**config.mk**
```make
export PLATFORM = asap7
export DESIGN_NAME = mc_ctrl
export DESIGN_NICKNAME = d
export VERILOG_FILES = /design/src/rtl/mc_pkg.sv /design/src/rtl/mc_wait_timer.sv /design/src/rtl/mc_ctrl.sv
export SDC_FILE = /design/constraint.sdc
export NUM_CORES = 1
export LEC_CHECK = 0
export BUFFER_PORTS_ARGS = -buffer_cell BUFx2_ASAP7_75t_R
export CAP_MARGIN = 20
export CORE_MARGIN = 1.2
export CORE_UTILIZATION = 45
export CORNER = BC
export CTS_CLUSTER_DIAMETER = 25
export DETAILED_ROUTE_END_ITERATION = 6
export GPL_TIMING_DRIVEN = 1
export PLACE_DENSITY = 0.81
export SYNTH_ARGS = -nofsm -noshare
export SYNTH_HDL_FRONTEND = slang
export SYNTH_SLANG_ARGS = --single-unit
```
**constraint.sdc**
```tcl
# times in ps, capacitances in fF
create_clock -name clk -period 200 [get_ports clk]
set_input_delay 20 -clock clk [delete_from_list [all_inputs] [get_ports clk]]
set_output_delay 20 -clock clk [all_outputs]
set_load 10 [all_outputs]
```
**src/rtl/mc_pkg.sv**
```systemverilog
`default_nettype none
// +-----------------------------------------------------------------+
// | mc_pkg : opcodes, state encoding and datapath select encodings  |
// | Rev 1.0 - initial release                                       |
// +-----------------------------------------------------------------+
package mc_pkg;

    localparam logic [5:0] OP_R    = 6'b000000;
    localparam logic [5:0] OP_LW   = 6'b100011;
    localparam logic [5:0] OP_SW   = 6'b101011;
    localparam logic [5:0] OP_BEQ  = 6'b000100;
    localparam logic [5:0] OP_ADDI = 6'b001000;
    localparam logic [5:0] OP_J    = 6'b000010;

    typedef enum logic [3:0] {
        S_FETCH  = 4'd0,
        S_DECODE = 4'd1,
        S_MEMADR = 4'd2,
        S_MEMRD  = 4'd3,
        S_MEMWB  = 4'd4,
        S_MEMWR  = 4'd5,
        S_EXEC   = 4'd6,
        S_ALUWB  = 4'd7,
        S_BEQ    = 4'd8,
        S_ADDIEX = 4'd9,
        S_ADDIWB = 4'd10,
        S_JUMP   = 4'd11,
        S_HALT   = 4'd12
    } state_t;

    localparam logic [1:0] ALU_ADD   = 2'b00;
    localparam logic [1:0] ALU_SUB   = 2'b01;
    localparam logic [1:0] ALU_FUNCT = 2'b10;

    localparam logic [1:0] SRCB_RT   = 2'b00;
    localparam logic [1:0] SRCB_FOUR = 2'b01;
    localparam logic [1:0] SRCB_IMM  = 2'b10;
    localparam logic [1:0] SRCB_IMM2 = 2'b11;

    localparam logic [1:0] PC_ALU    = 2'b00;
    localparam logic [1:0] PC_ALUOUT = 2'b01;
    localparam logic [1:0] PC_JUMP   = 2'b10;

endpackage
`default_nettype wire

```
**src/rtl/mc_wait_timer.sv**
```systemverilog
`default_nettype none
// +-----------------------------------------------------------------+
// | mc_wait_timer : memory wait-cycle counter with limit detect      |
// | Rev 1.0 - initial release                                       |
// +-----------------------------------------------------------------+
module mc_wait_timer #(
    parameter int WAIT_MAX = 15
) (
    input  logic clk,
    input  logic rst_n,
    input  logic clear,
    input  logic count,
    output logic expired
);

    localparam logic [7:0] C_LIMIT = 8'(WAIT_MAX - 1);

    logic [7:0] r_count;

    always_ff @(posedge clk or negedge rst_n) begin
        if (!rst_n) begin
            r_count <= 8'd0;
        end else if (clear) begin
            r_count <= 8'd0;
        end else if (count && (r_count < C_LIMIT)) begin
            r_count <= r_count + 8'd1;
        end
    end

    // Expired marks the WAIT_MAX-th cycle spent waiting in the current state.
    assign expired = (r_count >= C_LIMIT);

endmodule
`default_nettype wire

```
**src/rtl/mc_ctrl.sv**
```systemverilog
`default_nettype none
// +-----------------------------------------------------------------+
// | mc_ctrl : multicycle main control FSM for the MIPS-subset core  |
// | Rev 1.0 - initial release                                       |
// +-----------------------------------------------------------------+
module mc_ctrl
    import mc_pkg::*;
#(
    parameter int WAIT_MAX = 15
) (
    input  logic       clk,
    input  logic       rst_n,
    input  logic [5:0] opcode,
    input  logic       zero,
    input  logic       mem_ack,
    output logic       mem_req,
    output logic       mem_we,
    output logic       iord,
    output logic       ir_we,
    output logic       pc_en,
    output logic [1:0] pc_src,
    output logic       reg_we,
    output logic       reg_dst,
    output logic       mem_to_reg,
    output logic       alu_src_a,
    output logic [1:0] alu_src_b,
    output logic [1:0] alu_op,
    output logic       trap,
    output logic [3:0] state
);

    state_t r_state;
    state_t w_next;
    logic   r_trap;
    logic   w_wait_state;
    logic   w_expired;
    logic   w_timeout;
    logic   w_mem_req, w_mem_we, w_ir_we, w_pc_en, w_reg_we;

    assign w_wait_state = (r_state == S_FETCH) || (r_state == S_MEMRD) || (r_state == S_MEMWR);
    assign w_timeout    = w_wait_state && !mem_ack && w_expired;

    mc_wait_timer #(
        .WAIT_MAX (WAIT_MAX)
    ) u_wait_timer (
        .clk     (clk),
        .rst_n   (rst_n),
        .clear   (!w_wait_state || mem_ack),
        .count   (w_wait_state && !mem_ack),
        .expired (w_expired)
    );

    always_ff @(posedge clk or negedge rst_n) begin
        if (!rst_n) begin
            r_state <= S_FETCH;
            r_trap  <= 1'b0;
        end else begin
            r_state <= w_next;
            if (w_next == S_HALT) r_trap <= 1'b1;
        end
    end

    always_comb begin
        w_next     = r_state;
        w_mem_req  = 1'b0;
        w_mem_we   = 1'b0;
        iord       = 1'b0;
        w_ir_we    = 1'b0;
        w_pc_en    = 1'b0;
        pc_src     = PC_ALU;
        w_reg_we   = 1'b0;
        reg_dst    = 1'b0;
        mem_to_reg = 1'b0;
        alu_src_a  = 1'b0;
        alu_src_b  = SRCB_RT;
        alu_op     = ALU_ADD;
        case (r_state)
            S_FETCH: begin
                w_mem_req = 1'b1;
                alu_src_b = SRCB_FOUR;
                w_ir_we   = mem_ack;
                w_pc_en   = mem_ack;
                if (mem_ack)        w_next = S_DECODE;
                else if (w_timeout) w_next = S_HALT;
            end
            S_DECODE: begin
                alu_src_b = SRCB_IMM2;
                case (opcode)
                    OP_LW, OP_SW: w_next = S_MEMADR;
                    OP_R:         w_next = S_EXEC;
                    OP_BEQ:       w_next = S_BEQ;
                    OP_ADDI:      w_next = S_ADDIEX;
                    OP_J:         w_next = S_JUMP;
                    default:      w_next = S_HALT;
                endcase
            end
            S_MEMADR: begin
                alu_src_a = 1'b1;
                alu_src_b = SRCB_IMM;
                w_next    = (opcode == OP_SW) ? S_MEMWR : S_MEMRD;
            end
            S_MEMRD: begin
                w_mem_req = 1'b1;
                iord      = 1'b1;
                if (mem_ack)        w_next = S_MEMWB;
                else if (w_timeout) w_next = S_HALT;
            end
            S_MEMWB: begin
                w_reg_we   = 1'b1;
                mem_to_reg = 1'b1;
                w_next     = S_FETCH;
            end
            S_MEMWR: begin
                w_mem_req = 1'b1;
                w_mem_we  = 1'b1;
                iord      = 1'b1;
                if (mem_ack)        w_next = S_FETCH;
                else if (w_timeout) w_next = S_HALT;
            end
            S_EXEC: begin
                alu_src_a = 1'b1;
                alu_op    = ALU_FUNCT;
                w_next    = S_ALUWB;
            end
            S_ALUWB: begin
                w_reg_we = 1'b1;
                reg_dst  = 1'b1;
                w_next   = S_FETCH;
            end
            S_BEQ: begin
                alu_src_a = 1'b1;
                alu_op    = ALU_SUB;
                pc_src    = PC_ALUOUT;
                w_pc_en   = zero;
                w_next    = S_FETCH;
            end
            S_ADDIEX: begin
                alu_src_a = 1'b1;
                alu_src_b = SRCB_IMM;
                w_next    = S_ADDIWB;
            end
            S_ADDIWB: begin
                w_reg_we = 1'b1;
                w_next   = S_FETCH;
            end
            S_JUMP: begin
                pc_src  = PC_JUMP;
                w_pc_en = 1'b1;
                w_next  = S_FETCH;
            end
            default: w_next = S_HALT;
        endcase
    end

    // Strobes are gated by rst_n so an asserted reset kills any access at once.
    assign mem_req = w_mem_req && rst_n;
    assign mem_we  = w_mem_we  && rst_n;
    assign ir_we   = w_ir_we   && rst_n;
    assign pc_en   = w_pc_en   && rst_n;
    assign reg_we  = w_reg_we  && rst_n;
    assign trap    = r_trap;
    assign state   = r_state;

endmodule
`default_nettype wire

```
* Yosys cells after proc, flatten, opt, wreduce, memory -nomap -nowiden
Cells that the tools add are included.
** Operators by class
- Add/sub/neg operators :: 1
- Magnitude comparators :: 2
- Eq/ne operators :: 17
- Mux-type cells :: 21
- Reductions and logical operators :: 23
** Operators by type and width (count)
- $pmux 4 s8 :: 1
- $eq 4x4->1 const B :: 5
- $pmux 4 s5 :: 1
- $eq 4x3->1 const B :: 4
- $mux 4 :: 4
- $mux 8 :: 2
- $eq 6x6->1 const B :: 2
- $add 8x1->8 const B :: 1
- $eq 4x2->1 const B :: 2
- $ge 8x4->1 const B :: 1
- $logic_and 1x1->1 :: 8
- $lt 8x4->1 const B :: 1
- $mux 1 :: 8
- $pmux 2 s2 :: 2
- $eq 6x2->1 const B :: 1
- $eq 6x3->1 const B :: 1
- $eq 6x4->1 const B :: 1
- $logic_not 6->1 :: 1
- $pmux 2 s3 :: 1
- $reduce_or 2->1 :: 3
- $reduce_or 3->1 :: 2
- $reduce_or 5->1 :: 1
- $eq 4x1->1 const B :: 1
- $logic_not 4->1 :: 1
- other kinds (6) :: 9
** Storage, ports and cells
- Register bits after elaboration :: 13
- Input bits :: 10
- Output and inout bits :: 20
- Word-level logic and storage cells :: 67

* Longest topological paths before layout
Gate-level depths: netlist of run 1.
- Depth after elaboration :: 9
- Depth in mapped cells :: 6
- Depth with buffers taken out :: 5

* By module
Synthesis of run 1 repeated with hierarchy kept, for this count alone.
** Second synthesis, totals
- Cells, all modules :: 135
- Area total of the unflattened synthesis :: 16.767 µm²
** Modules (own cells, without submodules)
- mc_ctrl :: times used 1, cells an instance 100, area an instance 11.125 µm², sequential area each 1.895 µm²
- mc_wait_timer :: times used 1, cells an instance 35, area an instance 5.642 µm², sequential area each 3.033 µm²

* Worst setup path after synthesis of run 1
OpenSTA, ideal clock, no wires.
- Kind :: register -> output
- Start point :: register r_state[3], in the netlist state[3]
- End point :: output port pc_en
- Arrival time :: 202.5 ps
- Required time :: 180.0 ps
- Path slack :: -22.5 ps
- Stages on the path, launching flop included :: 6
- Buffers on the path :: 0
- Path through :: DFFASRHQNx1 > INVx1 > AND3x1 > AND2x2 > AO21x1 > OA21x2
** On the way
- Longest elaborated chain between the ends :: 3
** RTL lines
- start: declaration :: RTL line mc_ctrl.sv:32 : state_t r_state;
- start signal: assignment :: RTL line mc_ctrl.sv:58 : r_state <= w_next;
- $eq 4x4->1 or $logic_not 4->1 (tied branches) :: RTL line mc_ctrl.sv:77 : case (r_state)
- $pmux 1 s3 (*) :: RTL line mc_ctrl.sv:77
- $logic_and 1x1->1 (*) :: RTL line mc_ctrl.sv:159 : assign pc_en = w_pc_en && rst_n;
- end: declaration :: RTL line mc_ctrl.sv:20 : output logic pc_en,
Mark *: on every way between the ends. The rest lies on a longest branch, timed or not.

* Worst setup path after layout of run 1
Ends and elaborated chain as after synthesis.

==> results of run 1 <==
through the flow:
step | cell area [um2] | TNS, ps | util | instances | setup WS (ps)
6_report | 19.70 | -1.586 | 0.6558 | 200 | -1.586
5_1_grt | 19.70 | -15.38 | 0.6558 | 200 | -8.021
3_5_place_dp | 18.12 | 0 | 0.6034 | 189 | 10.14
2_1_floorplan | 14.80 | -5.263 | - | 119 | -5.263
4_1_cts | 19.14 | -0.6456 | 0.6374 | 198 | -0.6456
3_3_place_gp | 18.12 | 0 | 0.6034 | 189 | 12.10
repair_timing:
item,CTS,global route
setup endpoints to repair,8,8
setup buffers,4,2
hold endpoints to repair,13,0
pin swaps,2,0
hold buffers,1,0
gates resized for setup,12,11
power by group:
part / internal, uW / switching, uW / total, uW
clock network: 26.5 / 29.6 / 56.1
logic: 256 / 359 / 615
registers: 97.7 / 16.6 / 114
total: 381 / 405 / 786
cells in the mapped netlist, types with 2 or more instances:
cell type and number:
DFFASRHQNx1 13, AND4x1 6, OR4x1 3, AO21x2 2
XNOR2x2 2, AND3x1 15, OA21x2 5, OR3x1 4
INVx2 2, OR2x2 3, NOR2x1 9, OR3x2 2
XOR2x2 2, AND5x1 2, INVx1 6, AO21x1 3
NAND2x1 4, AND2x2 6, BUFx2 3
registers in the layout, summed over array words and instances, names as in the netlist:
signal                flops
u_wait_timer.r_count      8
state                     4
trap                      1
worst register-to-register path, delay by kind of cell, from the launching register on:
family | cells | stage delay, ps
buffers and inverters | 2 | 35
AND/OR/NAND/NOR | 4 | 97
flip-flops | 1 | 48
worst max path at each step:
| stage | slack, ps | from | cells after the start | end |
|---|---|---|---|---|
| 2_1_floorplan | -5 | state[3] | 5 | pc_en |
| 3_3_place_gp | 12 | state[3] | 6 | pc_en |
| 3_5_place_dp | 10 | state[3] | 6 | pc_en |
| 4_1_cts | -0.6 | state[3] | 6 | pc_en |
| 5_1_grt | -8 | state[3] | 6 | pc_en |
| 6_report | -2 | state[3] | 6 | pc_en |
per-layer routing:
metal  vias to the layer above  wire, um  global-route usage
M6                           0         0                   0
M4                          23        22             0.02418
M3                          63       169              0.1338
M2                         640       106              0.1085
M1                         473         -                   -
M7                           -         0                   0
M5                           0        13             0.01714
cell families (layout without fill, tap and decap cells):
family	after synthesis	after routing	share of synthesized area
other cells	1	13	0.003080
buf+inv	14	55	0.08214
flops	13	13	0.3470
simple gates	57	57	0.3758
xor+xnor	5	5	0.05749
compound gates	17	17	0.1345
layout make-up:
type,count,area (um2)
well taps,40,1.166
multi-input cells,79,8.223
tie cells,13,0.5686
flip-flops and latches,13,4.928
fillers,168,10.34
repair buffers,42,3.937
inverters,9,0.5832
clock buffers,4,0.2916
==> summary.txt, run 1 <==
Outcome
  – Status: finished with violations
  – Failing checks: negative setup slack

Worst setup path
  – Buf/Inv on CP: 2
  – Reg2Reg Depth: 6
  – Cell Chain, Critical Path: INVx2 -> AND3x1 -> AND2x2 -> AO21x1 -> OA21x2 -> BUFx6f
  – Max stage delay on crit path: ~52 ps
  – Slowest cell on crit path: DFFASRHQNx1
  – Top delay family on crit path: flip-flops
  – FF-to-FF End: state[1]
  – RR Startpoint: state[0]
  – CP max FO: 5
  – Arr. time, crit path: ~180 ps
  – Startpoint types: flop
  – Critical Path RT: around 180 ps
  – FF-to-FF setup slack: between 9 and 10 ps
  – Kind of critical path: reg2out
  – CP endpoint kind: output pin

Finish
  – Most frequent cells in the layout: 26 x BUFx2, 13 x DFFASRHQNx1, 13 x TIEHIx1, 11 x AND3x1
  – Share of cells above drive strength 1: 0.4938
  – Commonest non-fill, non-tap cell in the layout: BUFx2
  – P&R area growth vs syn: 38.71%
  – ANT cells: 0
  – Layout net count: around 170

Power and ir drop
  – Pwr Total: between 700 and 800 uW
  – Pwr/cell area: around 40000 mW/mm2
  – Leakage: 0.01185 uW
  – Maximum VDD drop: roughly 28000 uV

Min path
  – Hold Crit Class: in2async

Yosys
  – Number of synthesized register bits: 13
  – Syn Area/Cell: between 0.1 and 0.15 um2
  – Post-Syn Area: between 10 and 15 um2
  – Asr flop ratio synth: 1.000
  – Synth Instances: ~110
  – Ys flop type: DFFASRHQNx1
  – Sequential fraction of the synthesis area: 0.3470
  – Synth top area cells: DFFASRHQNx1 35%, AND3x1 9.2%, NOR2x1 5.5%
  – Cell taking the most area after synthesis: DFFASRHQNx1
  – Syn. warnings: 1
  – Synth top area share: 0.3470
  – Distinct cells, synth: 34

Timing
  – FMAX: roughly 5000 MHz
  – Tmin final: a little over 200 ps
  – Final Hold Vio Count: 0
  – Endpoints failing setup: 1
  – RSZ-0062 raised after global routing: true
  – Fin crit share: 1.008
  – Fin Hold WS: around 5.4 ps
  – Post-Route Skew: ~1.6 ps
  – Final Slew Violations: 0
  – Slew @ Worst Pin: between 50 and 60 ps
  – Slew headroom: 0.8288
  – Setup ws final: -1.586 ps

Die
  – # rows: 20
  – Num ports: 30
  – Core box area: around 30 um2
  – Initial Utilization: 0.4728
  – DIE HEIGHT: about 8.0 um
  – Die width: 8.017 um
  – Die area: roughly 64 um2

Drt
  – Via density: 5.995
  – Via count: around 1200
  – DR DRC count: 0
  – Total routed wirelength: roughly 310 um
  – Routed Antenna Nets: 0
  – Avg WL per Cell: about 1.6 um
  – DRT Pass-1 Iters: 2
  – DR iter-0 viols: 14

Clocking
  – Clock Path Buffers: 2
  – Htree depth: 1
  – CTS clock-pin slew for the worst setup and hold paths: about 16 ps
  – Num CTS Buffers: 3
  – Root Buffer: BUFx2
  – CTS tree: built
  – Latest clock arrival within the worst-skew pair: 30 ps
  – Clock sink count: 13

Global routing
  – Vias in the first global route: about 1200
  – First-pass GRT wire length: around 520 um
  – Largest net degree at the start of global routing: 19
  – GR Overflow Total: 0
  – Total GRT Usage: 0.05887

Placement
  – IO Port Bufs: 29
  – GPL Wtd Cong: a little over 0.5
  – Post-DP HPWL: roughly 240 um

Run
  – Max-Cap Viols: 0
Power figures use the tool's default switching activity.
==> run 2, diff against run 1 <==
==> constraint.sdc (replaced) <==
# times in ps, capacitances in fF
create_clock -name clk -period 200 [get_ports clk]
set_input_delay 10 -clock clk [delete_from_list [all_inputs] [get_ports clk]]
set_output_delay 10 -clock clk [all_outputs]
set_load 10 [all_outputs]
==> run 2 against run 1 <==
Net effect: the flow now finishes without violations; critical endpoint is now ir_we; register-to-register slack better by 4 ps; largest cell class unchanged; largest power group unchanged; highest routed layer unchanged; sequential power is essentially flat; clock power hardly changed; global-route usage shrank 0.41 points; sequential share of layout area increased by 0.78 points.
==> summary.txt, run 2 (synthesis results as in run 1) <==
Global routing
  – First-pass GRT wire length: 480 um
  – Largest net degree at the start of global routing: 14
  – Total GRT Usage: 0.05475
  – Vias in the first global route: between 1000 and 1500
  – GR Overflow Total: 0

Placement
  – Area after DPL: 18.11 um2
  – GPL Wtd Cong: between 0.5 and 0.6
  – IO Port Bufs: 29
  – Post-DP HPWL: 229.3 um

Clocking
  – Latest clock arrival within the worst-skew pair: roughly 30 ps
  – Num CTS Buffers: 3
  – Root Buffer: BUFx2
  – CTS tree: built
  – Htree depth: 1
  – CTS clock-pin slew for the worst setup and hold paths: approximately 16 ps
  – Clock sink count: 13
  – Clock Path Buffers: 2

Finish
  – Sequential Area: roughly 5 um2
  – Most frequent cells in the layout: 33 x BUFx2, 14 x AND3x1, 13 x DFFASRHQNx1, 13 x TIEHIx1
  – Fill cells: 159
  – Commonest non-fill, non-tap cell in the layout: BUFx2
  – Final instance area: approximately 19 um2
  – Biggest register: u_wait_timer.r_count
  – Largest register FFs: 8
  – P&R area growth vs syn: 34.50%
  – ANT cells: 0
  – Area of the multi-input gates: slightly above 8 um2
  – Share of cells above drive strength 1: 0.4750
  – Layout net count: approximately 170

Worst setup path
  – Critical Path RT: ~190 ps
  – Kind of critical path: reg2out
  – RR Startpoint: state[0]
  – Reg2Reg Depth: 6
  – FF-to-FF End: state[1]
  – CP endpoint kind: output pin
  – FF-to-FF setup slack: 13 ps
  – Setup crit end: ir_we
  – Arr. time, crit path: roughly 180 ps
  – CP max FO: 5
  – CP startpoint: state[2]
  – Startpoint types: flop

Min path
  – Hold Crit Class: in2async

Timing
  – Slew @ Worst Pin: ~48 ps
  – Tmin final: 193.8 ps
  – Final Slew Violations: 0
  – Post-Route Skew: about 1.9 ps
  – Fin crit share: 0.9692
  – FMAX: approximately 5200 MHz
  – Final Hold Vio Count: 0
  – Endpoints failing setup: 0
  – Slew headroom: 0.8493
  – Setup_tns: 0 ps
  – RSZ-0062 raised after global routing: true

Drt
  – DR DRC count: 0
  – Via count: roughly 1200
  – Via density: between 5 and 6
  – DRT Pass-1 Iters: 2
  – Routed Antenna Nets: 0
  – Total routed wirelength: between 200 and 300 um
  – Avg WL per Cell: 1.420 um
  – DR iter-0 viols: 39

Die
  – Core box area: around 30 um2
  – # rows: 20
  – Die width: ~8 um
  – Die area: about 64 um2
  – DIE HEIGHT: between 8 and 9 um
  – Num ports: 30
  – Initial Utilization: 0.4728

Power and ir drop
  – Leakage: roughly 0.011 uW
  – Pwr/cell area: roughly 39000 mW/mm2
  – Maximum VDD drop: around 31000 uV

Outcome
  – Status: completed

Run
  – Max-Cap Viols: 0
run 2: cell count changes in the layout (fill, tap and decap cells not counted):
cell | before | now
AND3x1 | 11 | 14
AND3x2 | 3 | 1
BUFx4f | 2 | 0
AND3x4 | 1 | 0
BUFx2 | 26 | 33
BUFx6f | 9 | 4
run 2: timing repair:
action | 4_1_cts | 5_1_grt
hold buffers | 2 | 0
resized for setup | 2 | 4
hold endpoints to repair | 13 | 0
gates cloned | 0 | 0
setup endpoints to repair | 3 | 4
setup buffers | 2 | 2
run 2: cell type report:
cell class,count,area share
Inverter,9,0.03053
Tie cell,13,0.02977
Timing Repair Buffer,42,0.1824
Multi-Input combinational cell,79,0.4229
Clock buffer,4,0.01527
Sequential cell,13,0.2580
Tap cell,40,0.06107
run 2: through the flow:
stage	setup slack [ps]	instances	hold WS [ps]	util	power, uW
after detailed placement	15.89	190	16.81	0.6029	664.6
after CTS	1.065	198	13.05	0.6267	733.9
after global routing	-0.1859	200	14.60	0.6359	768.7
after floorplan	2.645	119	-6.904	-	577.8
after global placement	17.75	190	16.33	0.6029	663.8
final	6.163	200	12.24	0.6359	746.6
run 2: layer usage:
metal	part of all wire	track usage	routed length [um]	up-vias
M7	0	0	0	-
M6	0	0	0	0
M3	0.51	0.1181	145	58
M5	0.053	0.02032	15	0
M2	0.37	0.1073	104	631
M1	-	-	-	473
M4	0.070	0.01922	20	25
run 2: where the power goes:
| part | switching [uW] | internal, uW |
|---|---|---|
| Clock | 29.3 | 26.5 |
| Combinational | 348 | 229 |
| Sequential | 16.1 | 97.7 |
run 2: critical path, cell delays in order (launching register included):
cell         delay [ps]
DFFASRHQNx1          49
BUFx3                20
AND3x2               23
AND2x2               16
AND3x1               17
BUFx2                26
run 2: worst min path at each step:
stage | startpoint | to | slack (ps) | cells past startpoint
6_report | rst_n | u_wait_timer.r_count[4] | 12 | 3
5_1_grt | rst_n | u_wait_timer.r_count[4] | 15 | 3
4_1_cts | rst_n | u_wait_timer.r_count[4] | 13 | 3
3_5_place_dp | rst_n | u_wait_timer.r_count[4] | 17 | 1
3_3_place_gp | rst_n | u_wait_timer.r_count[5] | 16 | 1
2_1_floorplan | rst_n | state[0] | -7 | 0
==> run 3, diff against run 2 <==
--- a/config.mk
+++ b/config.mk
@@ -10,6 +10,7 @@
 export CORE_MARGIN = 1.2
 export CORE_UTILIZATION = 45
 export CORNER = BC
+export CTS_BUF_LIST = BUFx4_ASAP7_75t_R BUFx8_ASAP7_75t_R
 export CTS_CLUSTER_DIAMETER = 25
 export DETAILED_ROUTE_END_ITERATION = 6
 export GPL_TIMING_DRIVEN = 1
==> run 3 against run 2 <==
Net effect: critical path depth grew 2; core utilization rose by 2.5 points; via count rose by 3.8%; first-iteration DRC count down 31%; worst setup slack got worse by 4.6 ps; worst hold slack worse by 4.7 ps; sequential power hardly changed; critical path type unchanged; critical endpoint is now pc_en.
==> summary.txt, run 3 (synthesis results as in run 1) <==
Outcome
  – Status: completed

Power and ir drop
  – Combinational power share: 0.760
  – Net switching power: approximately 400 uW
  – Maximum VDD drop: 32370 uV
  – Clk pwr share: 0.096
  – Power Internal: around 400 uW
  – Pwr/cell area: ~40000 mW/mm2
  – Seq pwr share: 0.144
  – Leakage: around 0.012 uW
  – Sw Share: 0.5042

Timing
  – Slew headroom: 0.8511
  – Fin Hold WS: around 7.5 ps
  – Setup ws final: between 1.5 and 2 ps
  – Final Hold Vio Count: 0
  – Endpoints failing setup: 0
  – FMAX: between 5000 and 6000 MHz
  – Post-Route Skew: between 1 and 1.5 ps
  – Slew @ Worst Pin: about 48 ps
  – RSZ-0062 raised after global routing: true
  – Tmin final: roughly 200 ps
  – Fin crit share: 0.9922
  – Final Slew Violations: 0

Placement
  – GPL Wtd Cong: approximately 0.50
  – Post-Place Cells: 190
  – IO Port Bufs: 29
  – Post-DP HPWL: roughly 230 um
  – Pre-CTS WS: about 16 ps

Worst setup path
  – Crit path top cell by count: BUFx6f
  – Slowest cell on crit path: DFFASRHQNx1
  – Top delay family on crit path: buffers and inverters
  – Cell Chain, Critical Path: BUFx6f -> BUFx6f -> NOR2x2 -> AND3x1 -> AO21x1 -> OA21x2 -> BUFx6f
  – Kind of critical path: reg2out
  – Max stage delay on crit path: around 46 ps
  – CP startpoint: state[3]
  – RR Startpoint: state[0]
  – CP endpoint kind: output pin
  – Arr. time, crit path: around 190 ps
  – Buf/Inv on CP: 3
  – Critical Path RT: approximately 190 ps
  – Startpoint types: flop
  – CP max FO: 5

Die
  – Die width: around 8.0 um
  – Num ports: 30
  – # rows: 20
  – Initial Utilization: 0.4728
  – Die area: about 64 um2
  – Core box area: roughly 30 um2
  – DIE HEIGHT: between 8 and 9 um

Min path
  – Hold Crit Class: in2async

Drt
  – DR iter-0 viols: 27
  – DR WL M4: ~20 um
  – Avg WL per Cell: between 1 and 1.5 um
  – Via density: about 6
  – DR DRC count: 0
  – M2 WL: 108 um
  – Total routed wirelength: 297 um
  – Routed Antenna Nets: 0
  – Via count: 1232
  – M3 Routed Length: between 150 and 200 um
  – DRT Pass-1 Iters: 3

Finish
  – Share of cells above drive strength 1: 0.4970
  – Commonest non-fill, non-tap cell in the layout: BUFx2
  – Final Util: 0.6612
  – Layout net count: about 180
  – Biggest register: u_wait_timer.r_count
  – Fill cells: 152
  – Most frequent cells in the layout: 28 x BUFx2, 14 x AND3x1, 13 x BUFx3, 13 x DFFASRHQNx1, 13 x TIEHIx1
  – Post-route insts no fill: between 200 and 250
  – ANT cells: 0
  – Largest register FFs: 8
  – P&R area growth vs syn: 39.84%

Global routing
  – Total GRT Usage: 0.05616
  – Vias in the first global route: between 1000 and 1500
  – GR Overflow Total: 0
  – First-pass GRT wire length: 487 um
  – Largest net degree at the start of global routing: 14

Run
  – Max-Cap Viols: 0

Clocking
  – Root Buffer: BUFx4
  – Htree depth: 1
  – CTS clock-pin slew for the worst setup and hold paths: around 12 ps
  – Num CTS Buffers: 3
  – Clock sink count: 13
  – Latest clock arrival within the worst-skew pair: 36 ps
  – Clock Path Buffers: 2
  – CTS tree: built
-- run 3: cell types whose count changed in the layout (fill, tap and decap cells not counted) --
cell    previous run  this run
BUFx6f             4         6
INVx3              0         1
BUFx3              9        13
NOR2x1             9         8
BUFx4              0         4
NOR2x2             0         1
INVx2              3         2
BUFx2             33        28
-- run 3: power by group through the flow --
stage | Sequential (uW) | Clock, uW | Combinational (uW)
CTS | 114 | 77.9 | 579
floorplan | 122 | 0 | 456
detailed placement | 123 | 0 | 542
global placement | 123 | 0 | 541
global route | 116 | 81.6 | 626
finish | 115 | 77.2 | 608
-- run 3: worst paths after layout --
| path | slack [ps] | endpoint | cells past startpoint |
|---|---|---|---|
| setup / recovery | 2 | pc_en | 7 |
| hold / removal | 8 | u_wait_timer.r_count[4] | 3 |
| setup reg to reg | 13 | state[1] | 6 |
| hold reg to reg | 41 | u_wait_timer.r_count[6] | 1 |
| max in group asynchronous | 181 | u_wait_timer.r_count[2] | 3 |
| min in group clk | 13 | state[0] | 4 |
-- run 3: per-layer routing --
layer,share of wire,GRT usage,vias up
M5,0.044,0.02667,0
M6,0,0,0
M7,0,0,-
M3,0.52,0.1200,53
M1,-,-,483
M4,0.067,0.01922,26
M2,0.36,0.1068,670
-- run 3: through the flow --
stage / setup TNS (ps) / area, um2 / total power, uW
2_1_floorplan: 0 / 14.76 / 577.8
3_3_place_gp: 0 / 18.11 / 663.8
3_5_place_dp: 0 / 18.11 / 664.6
4_1_cts: 0 / 19.27 / 771.1
5_1_grt: -2.682 / 19.86 / 823.7
6_report: 0 / 19.86 / 800.6
-- run 3: worst reg2reg max path: stages, from the launching register on --
cell         delay [ps]
DFFASRHQNx1          47
BUFx6f               22
INVx11               12
AND5x1               35
OR2x2                23
AND4x1               23
OR3x2                13
-- run 3: layout make-up --
cell class / instances / area (um2) / share of cell area
Clock buffer: 4 / 0.4082 / 0.02056
Sequential cell: 13 / 4.928 / 0.2482
Tap cell: 40 / 1.166 / 0.05874
Inverter: 9 / 0.5978 / 0.03010
Tie cell: 13 / 0.5686 / 0.02863
Timing Repair Buffer: 47 / 4.053 / 0.2041
Multi-Input combinational cell: 79 / 8.136 / 0.4097
-- run 3: repair_timing --
action	in CTS	in global routing
setup endpoints to repair	5	3
setup buffers	5	3
pin swaps	0	2
hold buffers	2	0
resized for setup	5	7
cloned	0	1
endpoints found under the hold margin	13	0
